===== config.mk =====
export PLATFORM = ihp-sg13g2
export DESIGN_NAME = alu_sequencer
export DESIGN_NICKNAME = d
export VERILOG_FILES = /design/src/rtl/alu_sequencer.sv
export SDC_FILE = /design/constraint.sdc
export NUM_CORES = 1
export LEC_CHECK = 0
export ABC_CLOCK_PERIOD_IN_PS = 1400
export BUFFER_PORTS_ARGS = -buffer_cell sg13g2_buf_2
export CAP_MARGIN = 0
export CORE_MARGIN = 20
export CORE_UTILIZATION = 50
export DETAILED_ROUTE_END_ITERATION = 7
export PLACE_DENSITY = 0.88
export SYNTH_ARGS = -nofsm -noshare
export SYNTH_HDL_FRONTEND = slang
export SYNTH_SLANG_ARGS = --single-unit

===== constraint.sdc =====
create_clock -name clk -period 1.4 [get_ports clk]
set_clock_uncertainty 0.1 [all_clocks]
set_input_delay 0.28 -clock clk [delete_from_list [all_inputs] [get_ports clk]]
set_output_delay 0.28 -clock clk [all_outputs]
set_load 0.03 [all_outputs]

===== src/rtl/alu_sequencer.sv =====
// alu_sequencer: stack-machine sequencer for a single ALU instruction.
// It pops one or two operands from an external stack, lets an external
// combinational ALU compute the result, pushes the result back, and
// signals completion. Unsupported opcodes are rejected without touching the stack.
module alu_sequencer (
    input  logic        clk,
    input  logic        rst,
    input  logic        op_valid,
    input  logic [3:0]  op_code,
    output logic        op_ready,
    output logic        stack_pop,
    input  logic        stack_pop_valid,
    input  logic [31:0] stack_pop_data,
    output logic        stack_push,
    input  logic        stack_push_ready,
    output logic [31:0] stack_push_data,
    output logic [31:0] alu_operand_a,
    output logic [31:0] alu_operand_b,
    output logic [3:0]  alu_op_select,
    input  logic [31:0] alu_result_lo,
    output logic        done,
    output logic        illegal_op
);

    localparam logic [3:0] OP_IADD = 4'b0000;
    localparam logic [3:0] OP_ISUB = 4'b0001;
    localparam logic [3:0] OP_INEG = 4'b0101;
    localparam logic [3:0] OP_IOR  = 4'b1000;
    localparam logic [3:0] OP_IXOR = 4'b1001;
    localparam logic [3:0] OP_ISHL = 4'b1100;
    localparam logic [3:0] OP_ISHR = 4'b1101;
    localparam logic [3:0] OP_IAND = 4'b1111;

    typedef enum logic [2:0] {
        IDLE  = 3'd0,
        POP_B = 3'd1,
        POP_A = 3'd2,
        EXEC  = 3'd3,
        PUSH  = 3'd4,
        DONE  = 3'd5
    } state_t;

    state_t      state_q, state_d;
    logic [3:0]  op_q;
    logic [31:0] operand_a_q;
    logic [31:0] operand_b_q;
    logic [31:0] result_q;
    logic        stack_pop_q;
    logic        stack_push_q;
    logic        done_q;
    logic        illegal_q;
    logic        accept;

    function automatic logic isSupported(input logic [3:0] code);
        case (code)
            OP_IADD, OP_ISUB, OP_INEG, OP_IOR,
            OP_IXOR, OP_ISHL, OP_ISHR, OP_IAND: isSupported = 1'b1;
            default:                            isSupported = 1'b0;
        endcase
    endfunction

    // Ready only while idle; forced low while reset is held so nothing is accepted.
    assign op_ready = (state_q == IDLE) && !rst;
    assign accept   = op_valid && op_ready;

    assign stack_pop       = stack_pop_q;
    assign stack_push      = stack_push_q;
    assign stack_push_data = result_q;
    assign alu_operand_a   = operand_a_q;
    assign alu_operand_b   = operand_b_q;
    assign alu_op_select   = op_q;
    assign done            = done_q;
    assign illegal_op      = illegal_q;

    // Next-state selection; unary INEG skips the operand_b pop, rejected codes stay idle.
    always_comb begin
        state_d = state_q;
        case (state_q)
            IDLE: begin
                if (accept && isSupported(op_code)) begin
                    if (op_code == OP_INEG) begin
                        state_d = POP_A;
                    end else begin
                        state_d = POP_B;
                    end
                end
            end
            POP_B: begin
                if (stack_pop_valid) begin
                    state_d = POP_A;
                end
            end
            POP_A: begin
                if (stack_pop_valid) begin
                    state_d = EXEC;
                end
            end
            EXEC: begin
                state_d = PUSH;
            end
            PUSH: begin
                if (stack_push_ready) begin
                    state_d = DONE;
                end
            end
            DONE: begin
                state_d = IDLE;
            end
            default: begin
                state_d = IDLE;
            end
        endcase
    end

    // State, datapath registers and registered handshake/status outputs.
    always_ff @(posedge clk) begin
        if (rst) begin
            state_q      <= IDLE;
            op_q         <= 4'b0000;
            operand_a_q  <= 32'h0;
            operand_b_q  <= 32'h0;
            result_q     <= 32'h0;
            stack_pop_q  <= 1'b0;
            stack_push_q <= 1'b0;
            done_q       <= 1'b0;
            illegal_q    <= 1'b0;
        end else begin
            state_q      <= state_d;
            stack_pop_q  <= (state_d == POP_B) || (state_d == POP_A);
            stack_push_q <= (state_d == PUSH);
            done_q       <= (state_d == DONE);
            illegal_q    <= accept && !isSupported(op_code);

            if (accept) begin
                op_q <= op_code;
                if (op_code == OP_INEG) begin
                    operand_b_q <= 32'h0;
                end
            end

            if ((state_q == POP_B) && stack_pop_valid) begin
                operand_b_q <= stack_pop_data;
            end

            if ((state_q == POP_A) && stack_pop_valid) begin
                operand_a_q <= stack_pop_data;
            end

            if (state_q == EXEC) begin
                result_q <= alu_result_lo;
            end
        end
    end

endmodule


===== ihp-sg13g2_excerpts/config.mk =====
# Excerpt of ihp-sg13g2/config.mk
# The design's config.mk overrides what is set with ?=.
export DONT_USE_CELLS += \
sg13g2_lgcp_1 \
sg13g2_sighold \
sg13g2_slgcp_1 \
sg13g2_dfrbp_2
export IO_PLACER_V ?= Metal2
export IO_PLACER_H ?= Metal3
export CORE_MARGIN ?= 17.5
export PLACE_DENSITY ?= 0.65
export MIN_ROUTING_LAYER    ?= Metal2
export MAX_ROUTING_LAYER    ?= Metal5

===== ihp-sg13g2_excerpts/tech.lef =====
# Excerpt of ihp-sg13g2/lef/sg13g2_tech.lef
LAYER Metal1
  TYPE ROUTING ;
  DIRECTION HORIZONTAL ;
  PITCH 0.42 ;
  WIDTH 0.16 ;
END Metal1
LAYER Metal2
  TYPE ROUTING ;
  DIRECTION VERTICAL ;
  PITCH 0.48 ;
  WIDTH 0.20 ;
END Metal2
LAYER Metal3
  TYPE ROUTING ;
  DIRECTION HORIZONTAL ;
  PITCH 0.42 ;
  WIDTH 0.20 ;
END Metal3
LAYER Metal4
  TYPE ROUTING ;
  DIRECTION VERTICAL ;
  PITCH 0.48 ;
  WIDTH 0.20 ;
END Metal4
LAYER Metal5
  TYPE ROUTING ;
  DIRECTION HORIZONTAL ;
  PITCH 0.42 ;
  WIDTH 0.20 ;
END Metal5
# Excerpt of ihp-sg13g2/lef/sg13g2_stdcell.lef
SITE CoreSite
  CLASS CORE ;
  SIZE 0.48 BY 3.78 ;
END CoreSite

===== ihp-sg13g2_excerpts/setRC.tcl =====
# Excerpt of ihp-sg13g2/setRC.tcl
# Resistance in kohm and capacitance in pF, per um of wire. Final timing uses extracted values instead.
set_layer_rc -layer Metal2 -resistance 2.53519E-03 -capacitance 1.69121E-04
set_layer_rc -layer Metal3 -resistance 1.54329E-03 -capacitance 1.82832E-04
set_layer_rc -layer Metal4 -resistance 6.31424E-04 -capacitance 1.66454E-04
set_layer_rc -layer Metal5 -resistance 6.84051E-04 -capacitance 8.57431E-05
set_wire_rc -signal -resistance 2.07259E-03 -capacitance 1.73072E-04
set_wire_rc -clock -resistance 2.48603E-03 -capacitance 1.44812E-04

===== ihp-sg13g2_excerpts/cells.lib =====
/* An excerpt, not the whole library; the values are those that the flow read. It holds, for a
   selection of cell families, the type with the most total area after synthesis of run 1. It also
   covers part of the worst setup path after synthesis of run 1. Delay tables are given for some
   arcs of that path, cut to the rows and columns near its slews and loads. Of an arc's conditions,
   only those that set its delay on the path are kept. Other cells, attributes and tables are
   omitted. */
/* ihp-sg13g2/lib/sg13g2_stdcell_typ_1p20V_25C.lib */
library (sg13g2_stdcell_typ_1p20V_25C) {
  delay_model : table_lookup;
  capacitive_load_unit (1,pf);
  leakage_power_unit : "1pW";
  time_unit : "1ns";
  voltage_unit : "1V";
  nom_temperature : 25;
  nom_voltage : 1.2;
  operating_conditions (sg13g2_stdcell_typ_1p20V_25C) {
    process : 1;
    temperature : 25;
    voltage : 1.2;
  }
  lu_table_template (TIMING_DELAY_7x7ds1) {
    variable_1 : input_net_transition;
    variable_2 : total_output_net_capacitance;
  }
  cell (sg13g2_a21o_1) {
    area : 12.7008;
    pin (X) {
      direction : "output";
      function : "((A1*A2)+B1)";
      timing () {
        related_pin : "A2";
        timing_sense : positive_unate;
        timing_type : combinational;
        when : "!B1";
        cell_fall (TIMING_DELAY_7x7ds1) {
          index_1 ("0.0186, 0.0966, 0.174");
          index_2 ("0.001, 0.0234");
          values ( \
            "0.100553, 0.165033", \
            "0.131804, 0.196942", \
            "0.153553, 0.220067" \
          );
        }
      }
    }
    pin (A1) {
      direction : "input";
      capacitance : 0.00271758;
      rise_capacitance : 0.00270998;
      fall_capacitance : 0.00272519;
    }
    pin (A2) {
      direction : "input";
      capacitance : 0.00280734;
      rise_capacitance : 0.00285139;
      fall_capacitance : 0.00276328;
    }
    pin (B1) {
      direction : "input";
      capacitance : 0.00263163;
      rise_capacitance : 0.00269596;
      fall_capacitance : 0.00256731;
    }
  }
  cell (sg13g2_a21oi_1) {
    area : 9.072;
    cell_leakage_power : 114.477;
    pin (Y) {
      direction : "output";
      function : "!((A1*A2)+B1)";
    }
    pin (A1) {
      direction : "input";
      capacitance : 0.00301392;
      rise_capacitance : 0.00298592;
      fall_capacitance : 0.00304192;
    }
    pin (A2) {
      direction : "input";
      capacitance : 0.00304949;
      rise_capacitance : 0.00309582;
      fall_capacitance : 0.00300316;
    }
    pin (B1) {
      direction : "input";
      capacitance : 0.00287829;
      rise_capacitance : 0.0029488;
      fall_capacitance : 0.00280779;
    }
  }
  cell (sg13g2_and2_1) {
    area : 9.072;
    pin (X) {
      direction : "output";
      function : "(A*B)";
      timing () {
        related_pin : "B";
        timing_sense : positive_unate;
        timing_type : combinational;
        cell_fall (TIMING_DELAY_7x7ds1) {
          index_1 ("0.0966, 0.174");
          index_2 ("0.001, 0.0234");
          values ( \
            "0.0973659, 0.155017", \
            "0.120862, 0.179861" \
          );
        }
      }
    }
    pin (A) {
      direction : "input";
      capacitance : 0.00254256;
      rise_capacitance : 0.00254437;
      fall_capacitance : 0.00254074;
    }
    pin (B) {
      direction : "input";
      capacitance : 0.00253612;
      rise_capacitance : 0.0025895;
      fall_capacitance : 0.00248274;
    }
  }
  cell (sg13g2_buf_8) {
    area : 23.5872;
    pin (X) {
      direction : "output";
      function : "A";
      timing () {
        related_pin : "A";
        timing_sense : positive_unate;
        timing_type : combinational;
        cell_fall (TIMING_DELAY_7x7ds1) {
          index_1 ("0.0186, 0.0966");
          index_2 ("0.001, 0.1872");
          values ( \
            "0.0630408, 0.128584", \
            "0.100198, 0.166951" \
          );
        }
      }
    }
    pin (A) {
      direction : "input";
      capacitance : 0.00856578;
      rise_capacitance : 0.00870885;
      fall_capacitance : 0.00842272;
    }
  }
  cell (sg13g2_dfrbpq_1) {
    area : 48.9888;
    cell_leakage_power : 510.516;
    pin (Q) {
      direction : "output";
      function : "IQ";
    }
    pin (CLK) {
      direction : "input";
      capacitance : 0.00276968;
      rise_capacitance : 0.00296935;
      fall_capacitance : 0.00253673;
    }
    pin (D) {
      direction : "input";
      capacitance : 0.00141962;
      rise_capacitance : 0.00140953;
      fall_capacitance : 0.00142972;
    }
    pin (RESET_B) {
      direction : "input";
      capacitance : 0.00508666;
      rise_capacitance : 0.00509659;
      fall_capacitance : 0.00507838;
    }
    ff (IQ,IQN) {
      clear : "RESET_B'";
      clocked_on : "CLK";
      next_state : "D";
    }
  }
  cell (sg13g2_nand2_1) {
    area : 7.2576;
    cell_leakage_power : 81.2456;
    pin (Y) {
      direction : "output";
      function : "!(A*B)";
    }
    pin (A) {
      direction : "input";
      capacitance : 0.00288593;
      rise_capacitance : 0.00292764;
      fall_capacitance : 0.00284422;
    }
    pin (B) {
      direction : "input";
      capacitance : 0.00297812;
      rise_capacitance : 0.00309603;
      fall_capacitance : 0.0028602;
    }
  }
  cell (sg13g2_nand4_1) {
    area : 10.8864;
    pin (Y) {
      direction : "output";
      function : "!(A*B*C*D)";
      timing () {
        related_pin : "B";
        timing_sense : negative_unate;
        timing_type : combinational;
        cell_fall (TIMING_DELAY_7x7ds1) {
          index_1 ("0.3294, 0.6408");
          index_2 ("0.001, 0.0234, 0.039");
          values ( \
            "0.142168, 0.366828, 0.495835", \
            "0.179651, 0.458491, 0.602686" \
          );
        }
      }
    }
    pin (A) {
      direction : "input";
      capacitance : 0.00287103;
      rise_capacitance : 0.00290247;
      fall_capacitance : 0.00283958;
    }
    pin (B) {
      direction : "input";
      capacitance : 0.00301034;
      rise_capacitance : 0.00310698;
      fall_capacitance : 0.00291369;
    }
    pin (C) {
      direction : "input";
      capacitance : 0.00302907;
      rise_capacitance : 0.00313842;
      fall_capacitance : 0.00291972;
    }
    pin (D) {
      direction : "input";
      capacitance : 0.00299934;
      rise_capacitance : 0.00312127;
      fall_capacitance : 0.00287742;
    }
  }
  cell (sg13g2_nor4_2) {
    area : 21.7728;
    pin (Y) {
      direction : "output";
      function : "!(A+B+C+D)";
      timing () {
        related_pin : "D";
        timing_sense : negative_unate;
        timing_type : combinational;
        cell_rise (TIMING_DELAY_7x7ds1) {
          index_1 ("0.0186, 0.0966");
          index_2 ("0.001, 0.0468");
          values ( \
            "0.0622659, 0.339914", \
            "0.0865372, 0.365531" \
          );
        }
      }
    }
    pin (A) {
      direction : "input";
      capacitance : 0.00575888;
      rise_capacitance : 0.00569235;
      fall_capacitance : 0.0058254;
    }
    pin (B) {
      direction : "input";
      capacitance : 0.00571716;
      rise_capacitance : 0.00569981;
      fall_capacitance : 0.0057345;
    }
    pin (C) {
      direction : "input";
      capacitance : 0.00567206;
      rise_capacitance : 0.00570015;
      fall_capacitance : 0.00564397;
    }
    pin (D) {
      direction : "input";
      capacitance : 0.00553397;
      rise_capacitance : 0.00571868;
      fall_capacitance : 0.00534926;
    }
  }
}

# == Use of the excerpt's cells after synthesis of run 1 ==
# synth_cell_usage
lib_cell,n,total_area_um2
dfrbpq_1,107,5241.8
nand2_1,142,1030.6
a21oi_1,77,698.5
a21o_1,33,419.1
and2_1,36,326.6
buf_8,4,94.3
nor4_2,1,21.8
nand4_1,1,10.9
types not in the excerpt (15),47,377.4
all cells,448,8221.0

# == Cell delays on the worst setup path before layout of run 1 ==
# Ideal clock, no wire load.
# synth_launch
path_kind,input-to-reg
input_arrival_ns,0.2800
# synth_path_arcs
lib_cell,pins,edge_in_out,input_transition_ns,fanout,load_cap_pF,arc_delay_ns,t_out_ns
buf_8,A to X,fall to fall,0.0000,5,0.0218,0.0614,0.3414
nor4_2,D to Y,fall to rise,0.0231,4,0.0388,0.2928,0.6343
nand4_1,B to Y,rise to fall,0.3787,1,0.0025,0.1635,0.7978
and2_1,B to X,fall to fall,0.1127,3,0.0084,0.1213,0.9191
nor2b_2,B_N to Y,fall to fall,0.0388,5,0.0308,0.1186,1.0378
buf_8,A to X,fall to fall,0.0648,10,0.0276,0.0945,1.1323
a21o_1,A2 to X,fall to fall,0.0274,1,0.0014,0.1053,1.2376
# synth_path_end
arrival_ns,1.2376
t_required_ns,1.1811
slack_ns,-0.0565

==> impl_results.md, run 1 <==
* Via/cell ratio at 5.12
* Buffers & Inverters on Critical Path at 2
* Critical Path AT at around 0.94 ns
* Die Y at 168 um
* Failing checks: max-fanout violations
* Clock Sinks at 107
* Initial antenna violation count at 0
* Core Area at between 0.015 and 0.02 mm2
* Maximum buffer depth of the clock tree at 2
* Result of the run: finished, violations left
* IO buf count at 177
* Slew Viols, Final at 0
* Die X at 168 um
* H-tree Lvls at 4
* Final Hold Viols at 0
* Power Dens Cells at 544 mW/mm2
* Post-Synthesis Cells at ~450
* CP endpoint kind: output pin
* ANT cells at 0
* Clk pin slew, worst setup/hold paths at 0.04 ns
* Via Count at 4011
* Start point of the critical path: state_q[0]
* Post-layout min period at approximately 1.3 ns
* Leak Pwr at 351 nW
* CP required at 1.02 ns
* DRC violations left at 0
* Vias in the first global route at 4159
* Initial detailed-routing violation count at 255
* RePlAce Congestion at 0.574
* Crit path kind: flip-flop to output pin
* Yosys cell types at 23
* CTS tree: built
* Yosys top cell by area: dfrbpq_1
* Design area at 0.0113 mm2
* Period utilisation layout at 0.946
* DRT Pass-1 Iters at 4
* Rows at 33
* Stages on worst setup path at 3
* Dpl hpwl at 16200 um
* DR WL/cell at roughly 25 um
* Overall Global Routing Usage at 0.0927
* Post-CTS Setup Bufs at 0
* Worst r2r src: state_q[0]
* Seq/Total Area, Yosys at 0.638
* Clock Latency Late Sink at between 0.3 and 0.4 ns
* Post-placement cell area at 0.0107 mm2
* Largest net degree at the start of global routing at 17
* Reg2reg path depth at 7
* Initial Util at 0.516
* Detail Route Antenna Nets at 0
* # Taps at 0
* Synth top area share at 0.638
* Synth area leaders: dfrbpq_1 64%, nand2_1 13%, a21oi_1 8.5%, a21o_1 5.1%, and2_1 4.0%
* Fmax at 755 MHz
* Ys flop type: dfrbpq_1
* FF-to-FF End: alu_operand_b[22]
* Largest fanout on the critical path at 4
* Crit-path max cell delay at 0.20 ns
* Peak supply drop at 7910 uV
* Setup violations, final at 0
* Final nets at 854
* Worst-Margin Slew at about 0.20 ns
* Routed WL at 19500 um
* Mapped cell area at around 0.008 mm2
* Slowest cell on the critical path: dfrbpq_2
* Layout cell share with drive strength beyond 1 at 0.268
* Max-fanout violation count at 1
* Reg2reg setup slack at between 0.1 and 0.15 ns
* Mean post-synth cell area at around 18 um2
* CTS buffer count at 17
* Synthesis-to-layout area growth at 37.7%
* Die area at 0.0283 mm2
* Worst rel slew slack at 0.921
* Setup TNS at 0 ns
* Hold Path Origin: alu_result_lo[31]
* Yosys warning total at 1
* Class of the worst hold path: input port to flip-flop
* Critical path endpoint: op_ready
* # IOs at 178
* CP top delay family: buffers and inverters
* Max_cap viols at 0
* Root Buffer: buf_4
* Global-route wire length before repair at 29300 um
* GRT overflow at 0
* Register bit count reported by yosys at ~110
* CP startpoint kind: flip-flop
* CP cell instances: nor4_2 > buf_2 > buf_4
[per-stage QoR]
step | cells | hold slack (ns) | power (mW) | util | setup WS [ns]
floorplan | 554 | 0.246 | 4.45 | - | -0.0518
global placement | 753 | 0.183 | 4.59 | 0.674 | 0.0271
detailed placement | 753 | 0.187 | 4.60 | 0.674 | -0.0448
CTS | 777 | 0.00203 | 6.16 | 0.702 | 0.00932
global route | 784 | 0.000498 | 6.33 | 0.711 | -0.00237
finish | 784 | 0.0169 | 6.16 | 0.711 | 0.0755
[worst register-to-register path, delay by kind of cell (launching register included)]
kind	cells	stage delay, ns
buffers and inverters	2	0.24
AOI/OAI and AO/OA	1	0.08
and+or+nand+nor	4	0.54
DFF	1	0.20
[area by class of cell]
cell class	count	area, um2
Fill cell	759	4610
Clock buffer	17	392
Clock inverter	5	27.2
Inverter	2	10.9
Multi-Input combinational cell	307	2670
Sequential cell	107	5250
Tie cell	107	777
Timing Repair Buffer	239	2200
[synthesized netlist by cell type (2+ instances only)]
cell type,number
buf_1,26
nor2_1,3
inv_1,2
nand2b_1,2
nor2b_1,4
a21oi_1,77
nand2_1,142
buf_8,4
a21o_1,33
dfrbpq_1,107
and2_1,36
[worst min-delay path by stage]
stage,slack (ns),depth (start not counted),endpoint
3_3_place_gp,0.18,2,alu_operand_a[12]
3_5_place_dp,0.19,2,stack_push_data[7]
2_1_floorplan,0.25,3,done
5_1_grt,0.0005,3,stack_push_data[29]
6_report,0.02,3,stack_push_data[31]
4_1_cts,0.002,3,stack_push_data[31]
[layer usage]
metal   routed length (um)  global-route usage  up-vias  part of all wire
Metal5                   1                   0        -          0.000051
Metal4                 482             0.00113        2             0.025
Metal3                7250               0.124       81              0.37
Metal2               11700               0.263     1817              0.60
Metal1                   -                   -     2111                 -
[placed cells by master (no fill, tap or decap)]
master         Yosys  final
buf_2              1    183
nand2_1          142    142
tiehi              1    107
dfrbpq_1         107    105
a21oi_1           77     77
buf_1             26     43
and2_1            36     36
a21o_1            33     33
buf_8              4     18
dlygate4sd3_1      0      9
inv_1              2      7
nor2_1             3      3
nor2b_1            4      3
buf_4              0      3
nor2b_2            1      2
nand2b_1           2      2
dfrbpq_2           0      2
nor4_2             1      1
and3_1             1      1
nand3_1            1      1
nand3b_1           1      1
nand4_1            1      1
nor2_2             1      1
or2_1              1      1
o21ai_1            1      1
nor3_1             1      1
[where the power goes]
part | switching [mW] | internal (mW)
combinational | 0.216 | 0.145
clock | 0.705 | 0.873
sequential | 0.0193 | 4.20
total | 0.941 | 5.22
[cells by family (layout without fill, tap and decap cells)]
| kind of cell | Yosys count | in the layout | share of synthesized area |
|---|---|---|---|
| flip-flops | 107 | 107 | 0.638 |
| AO/OA/AOI/OAI | 111 | 111 | 0.137 |
| AND/OR/NAND/NOR | 196 | 196 | 0.188 |
| other | 1 | 107 | 0.000883 |
| buffers and inverters | 33 | 263 | 0.0369 |
[state kept, by name (all words and copies together) (netlist names)]
register and flops:
alu_op_select 4, alu_operand_a 32, alu_operand_b 32, done 1
illegal_op 1, stack_pop 1, stack_push 1, stack_push_data 32
state_q 3
[repair_timing]
| item | CTS | global route |
|---|---|---|
| endpoints found under the setup margin | 8 | 32 |
| hold endpoints to repair | 2 | 7 |
| resized for setup | 1 | 9 |
| hold buffers | 2 | 7 |
| pin swaps | 0 | 3 |
(Power assumes the default switching activity.)
==> run 2: changes to the inputs <==
Settings changed: ABC_CLOCK_PERIOD_IN_PS 1400 to 1500.
Clock period 1.4 ns to 1.5 ns, I/O delays scaled along.
==> impl_results.md, run 2 (synthesis gave the netlist of run 1 again) <==
* Result of the run: finished, violations left
* Failing checks: max-fanout violations
* Via Count at 3901
* Sw frac at 0.153
* Post-layout min period at 1.37 ns
* Layout cell share with drive strength beyond 1 at 0.262
* Crit-path max cell delay at between 0.2 and 0.25 ns
* Overall power at 5.73 mW
* Dpl hpwl at 15900 um
* DR WL Metal3 at roughly 7500 um
* Crit path kind: flip-flop to flip-flop
* Largest fanout on the critical path at 8
* Most common cell after layout, fill and taps aside: buf_2
* Worst-Margin Slew at 0.236 ns
* Worst rel slew slack at 0.906
* Setup slack after layout at 0.130 ns
* Worst r2r src: state_q[0]
* Hold WS at 0.0348 ns
* RSZ-0062 raised after global routing: false
* H-tree Lvls at 4
* Die area at 0.0283 mm2
* Pre-CTS setup slack at 0.0447 ns
* Class of the worst hold path: input port to flip-flop
* CP cell instances: nor2b_1 > nand3b_1 > and2_1 > nor2b_2 > buf_1 > a21o_1
* DRC violations left at 0
* Clk pin slew, worst setup/hold paths at 0.04 ns
* Via/cell ratio at 5.06
* CTS tree: built
* Hold Path Origin: alu_result_lo[30]
* Routed length on Metal4 at 421 um
* Vias in the first global route at 4064
* Maximum buffer depth of the clock tree at 2
* Metal2 usage at 0.253
* GRT overflow at 0
* FF-to-FF End: alu_operand_b[18]
* Final Hold Viols at 0
* Metal2 WL at 11000 um
* Final nets at around 840
* Root Buffer: buf_4
* Initial detailed-routing violation count at approximately 190
* Power Dens Cells at 516 mW/mm2
* Period utilisation layout at 0.913
* Slowest cell on the critical path: dfrbpq_1
* Fmax at 730 MHz
* Filler cell count in the final layout at between 700 and 800
* Post-CTS Setup Bufs at 0
* Overall Global Routing Usage at 0.0910
* Die Y at approximately 170 um
* CP top delay family: simple AND/OR/NAND/NOR gates
* Detail Route Antenna Nets at 0
* Start point of the critical path: state_q[0]
* Setup violations, final at 0
* RePlAce Congestion at slightly below 0.6
* Reg2reg path depth at 6
* CP startpoint kind: flip-flop
* Peak supply drop at 9190 uV
* Critical path endpoint: alu_operand_b[18]
* Sw Pwr at 875 uW
* Clk pwr share at 0.258
* Max_cap viols at 0
* CTS buffer count at 17
* Largest net degree at the start of global routing at 17
* Clock Sinks at around 110
* Metal3 track demand over resource at 0.126
* Routed WL at 18900 um
* Synthesis-to-layout area growth at 35.1%
* Core Area at 0.0159 mm2
* Global Route Metal4 Usage at 0.00113
* IO buf count at 177
* Most frequent cells in the layout: 180 x buf_2, 142 x nand2_1, 107 x dfrbpq_1, 107 x tiehi, 77 x a21oi_1
* Initial Util at 0.516
* DRT Pass-1 Iters at 6
* # Taps at 0
* Reg2reg setup slack at approximately 0.13 ns
* ANT cells at 0
* Critical Path AT at 1.49 ns
* DR WL/cell at roughly 24 um
* Stages on worst setup path at 6
* Buffers & Inverters on Critical Path at 1
* Max-fanout violation count at 1
* Die X at 168 um
* GR peak layer: Metal2
* CP endpoint kind: flip-flop
* Initial antenna violation count at 0
* Rows at 33
* Slew Viols, Final at 0
* Clock Latency Late Sink at 0.33 ns
* Comb pwr share at 0.055
* # IOs at approximately 180
* # hold bufs at CTS at 0
* Internal Dissipation at 4.85 mW
* Sequential share of power at 0.688
* Global-route wire length before repair at 28900 um
* Setup TNS at 0 ns
* CP required at 1.62 ns
* Leak Pwr at 363 nW
-- run 2: cell types whose count changed in the layout (fill, tap and decap cells not counted), sizes merged --
cell | previous run | this run
buf | 247 | 243
dlygate4sd3 | 9 | 0
-- run 2: metal layers --
layer	share of wire	vias to the layer above
Metal5	0.00016	-
Metal4	0.022	2
Metal3	0.40	75
Metal2	0.58	1738
Metal1	-	2086
-- run 2: worst reg2reg max path: stages, from the launching register on --
cell      delay, ns
dfrbpq_1       0.22
nor2b_1        0.19
nand3b_1       0.17
and2_1         0.13
nor2b_2        0.15
buf_1          0.16
a21o_1         0.14
-- run 2: repair_timing --
action / in CTS / in global routing
gates resized for setup: 0 / 2
endpoints found under the hold margin: 0 / 0
endpoints found under the setup margin: 0 / 14
-- run 2: worst min-delay path by stage --
stage / slack, ns / to / cells after the start
global route: 0.01 / stack_push_data[17] / 3
finish: 0.03 / stack_push_data[30] / 3
global placement: 0.19 / stack_push_data[29] / 2
detailed placement: 0.19 / stack_push_data[24] / 2
CTS: 0.02 / stack_push_data[16] / 3
floorplan: 0.25 / done / 3
-- run 2: power by group through the flow --
stage | Clock [mW] | Combinational (mW) | Sequential [mW]
floorplan | 0 | 0.125 | 4.02
global placement | 0 | 0.298 | 3.98
detailed placement | 0 | 0.307 | 3.98
CTS | 1.52 | 0.308 | 3.94
global route | 1.61 | 0.343 | 3.94
finish | 1.48 | 0.313 | 3.94
-- run 2: stage by stage --
stage / instances / area, um2 / util
floorplan: 554 / 8990 / -
global placement: 747 / 10700 / 0.670
detailed placement: 749 / 10700 / 0.671
CTS: 771 / 11100 / 0.697
global route: 771 / 11100 / 0.697
finish: 771 / 11100 / 0.697
-- run 2: final cells by class --
cell class / count / area (um2) / share of cell area
inverters: 2 / 10.9 / 0.000980
multi-input cells: 307 / 2670 / 0.240
clock buffers: 17 / 392 / 0.0353
tie cells: 107 / 777 / 0.0699
repair buffers: 226 / 1990 / 0.179
flip-flops and latches: 107 / 5240 / 0.472
clock inverters: 5 / 27.2 / 0.00245
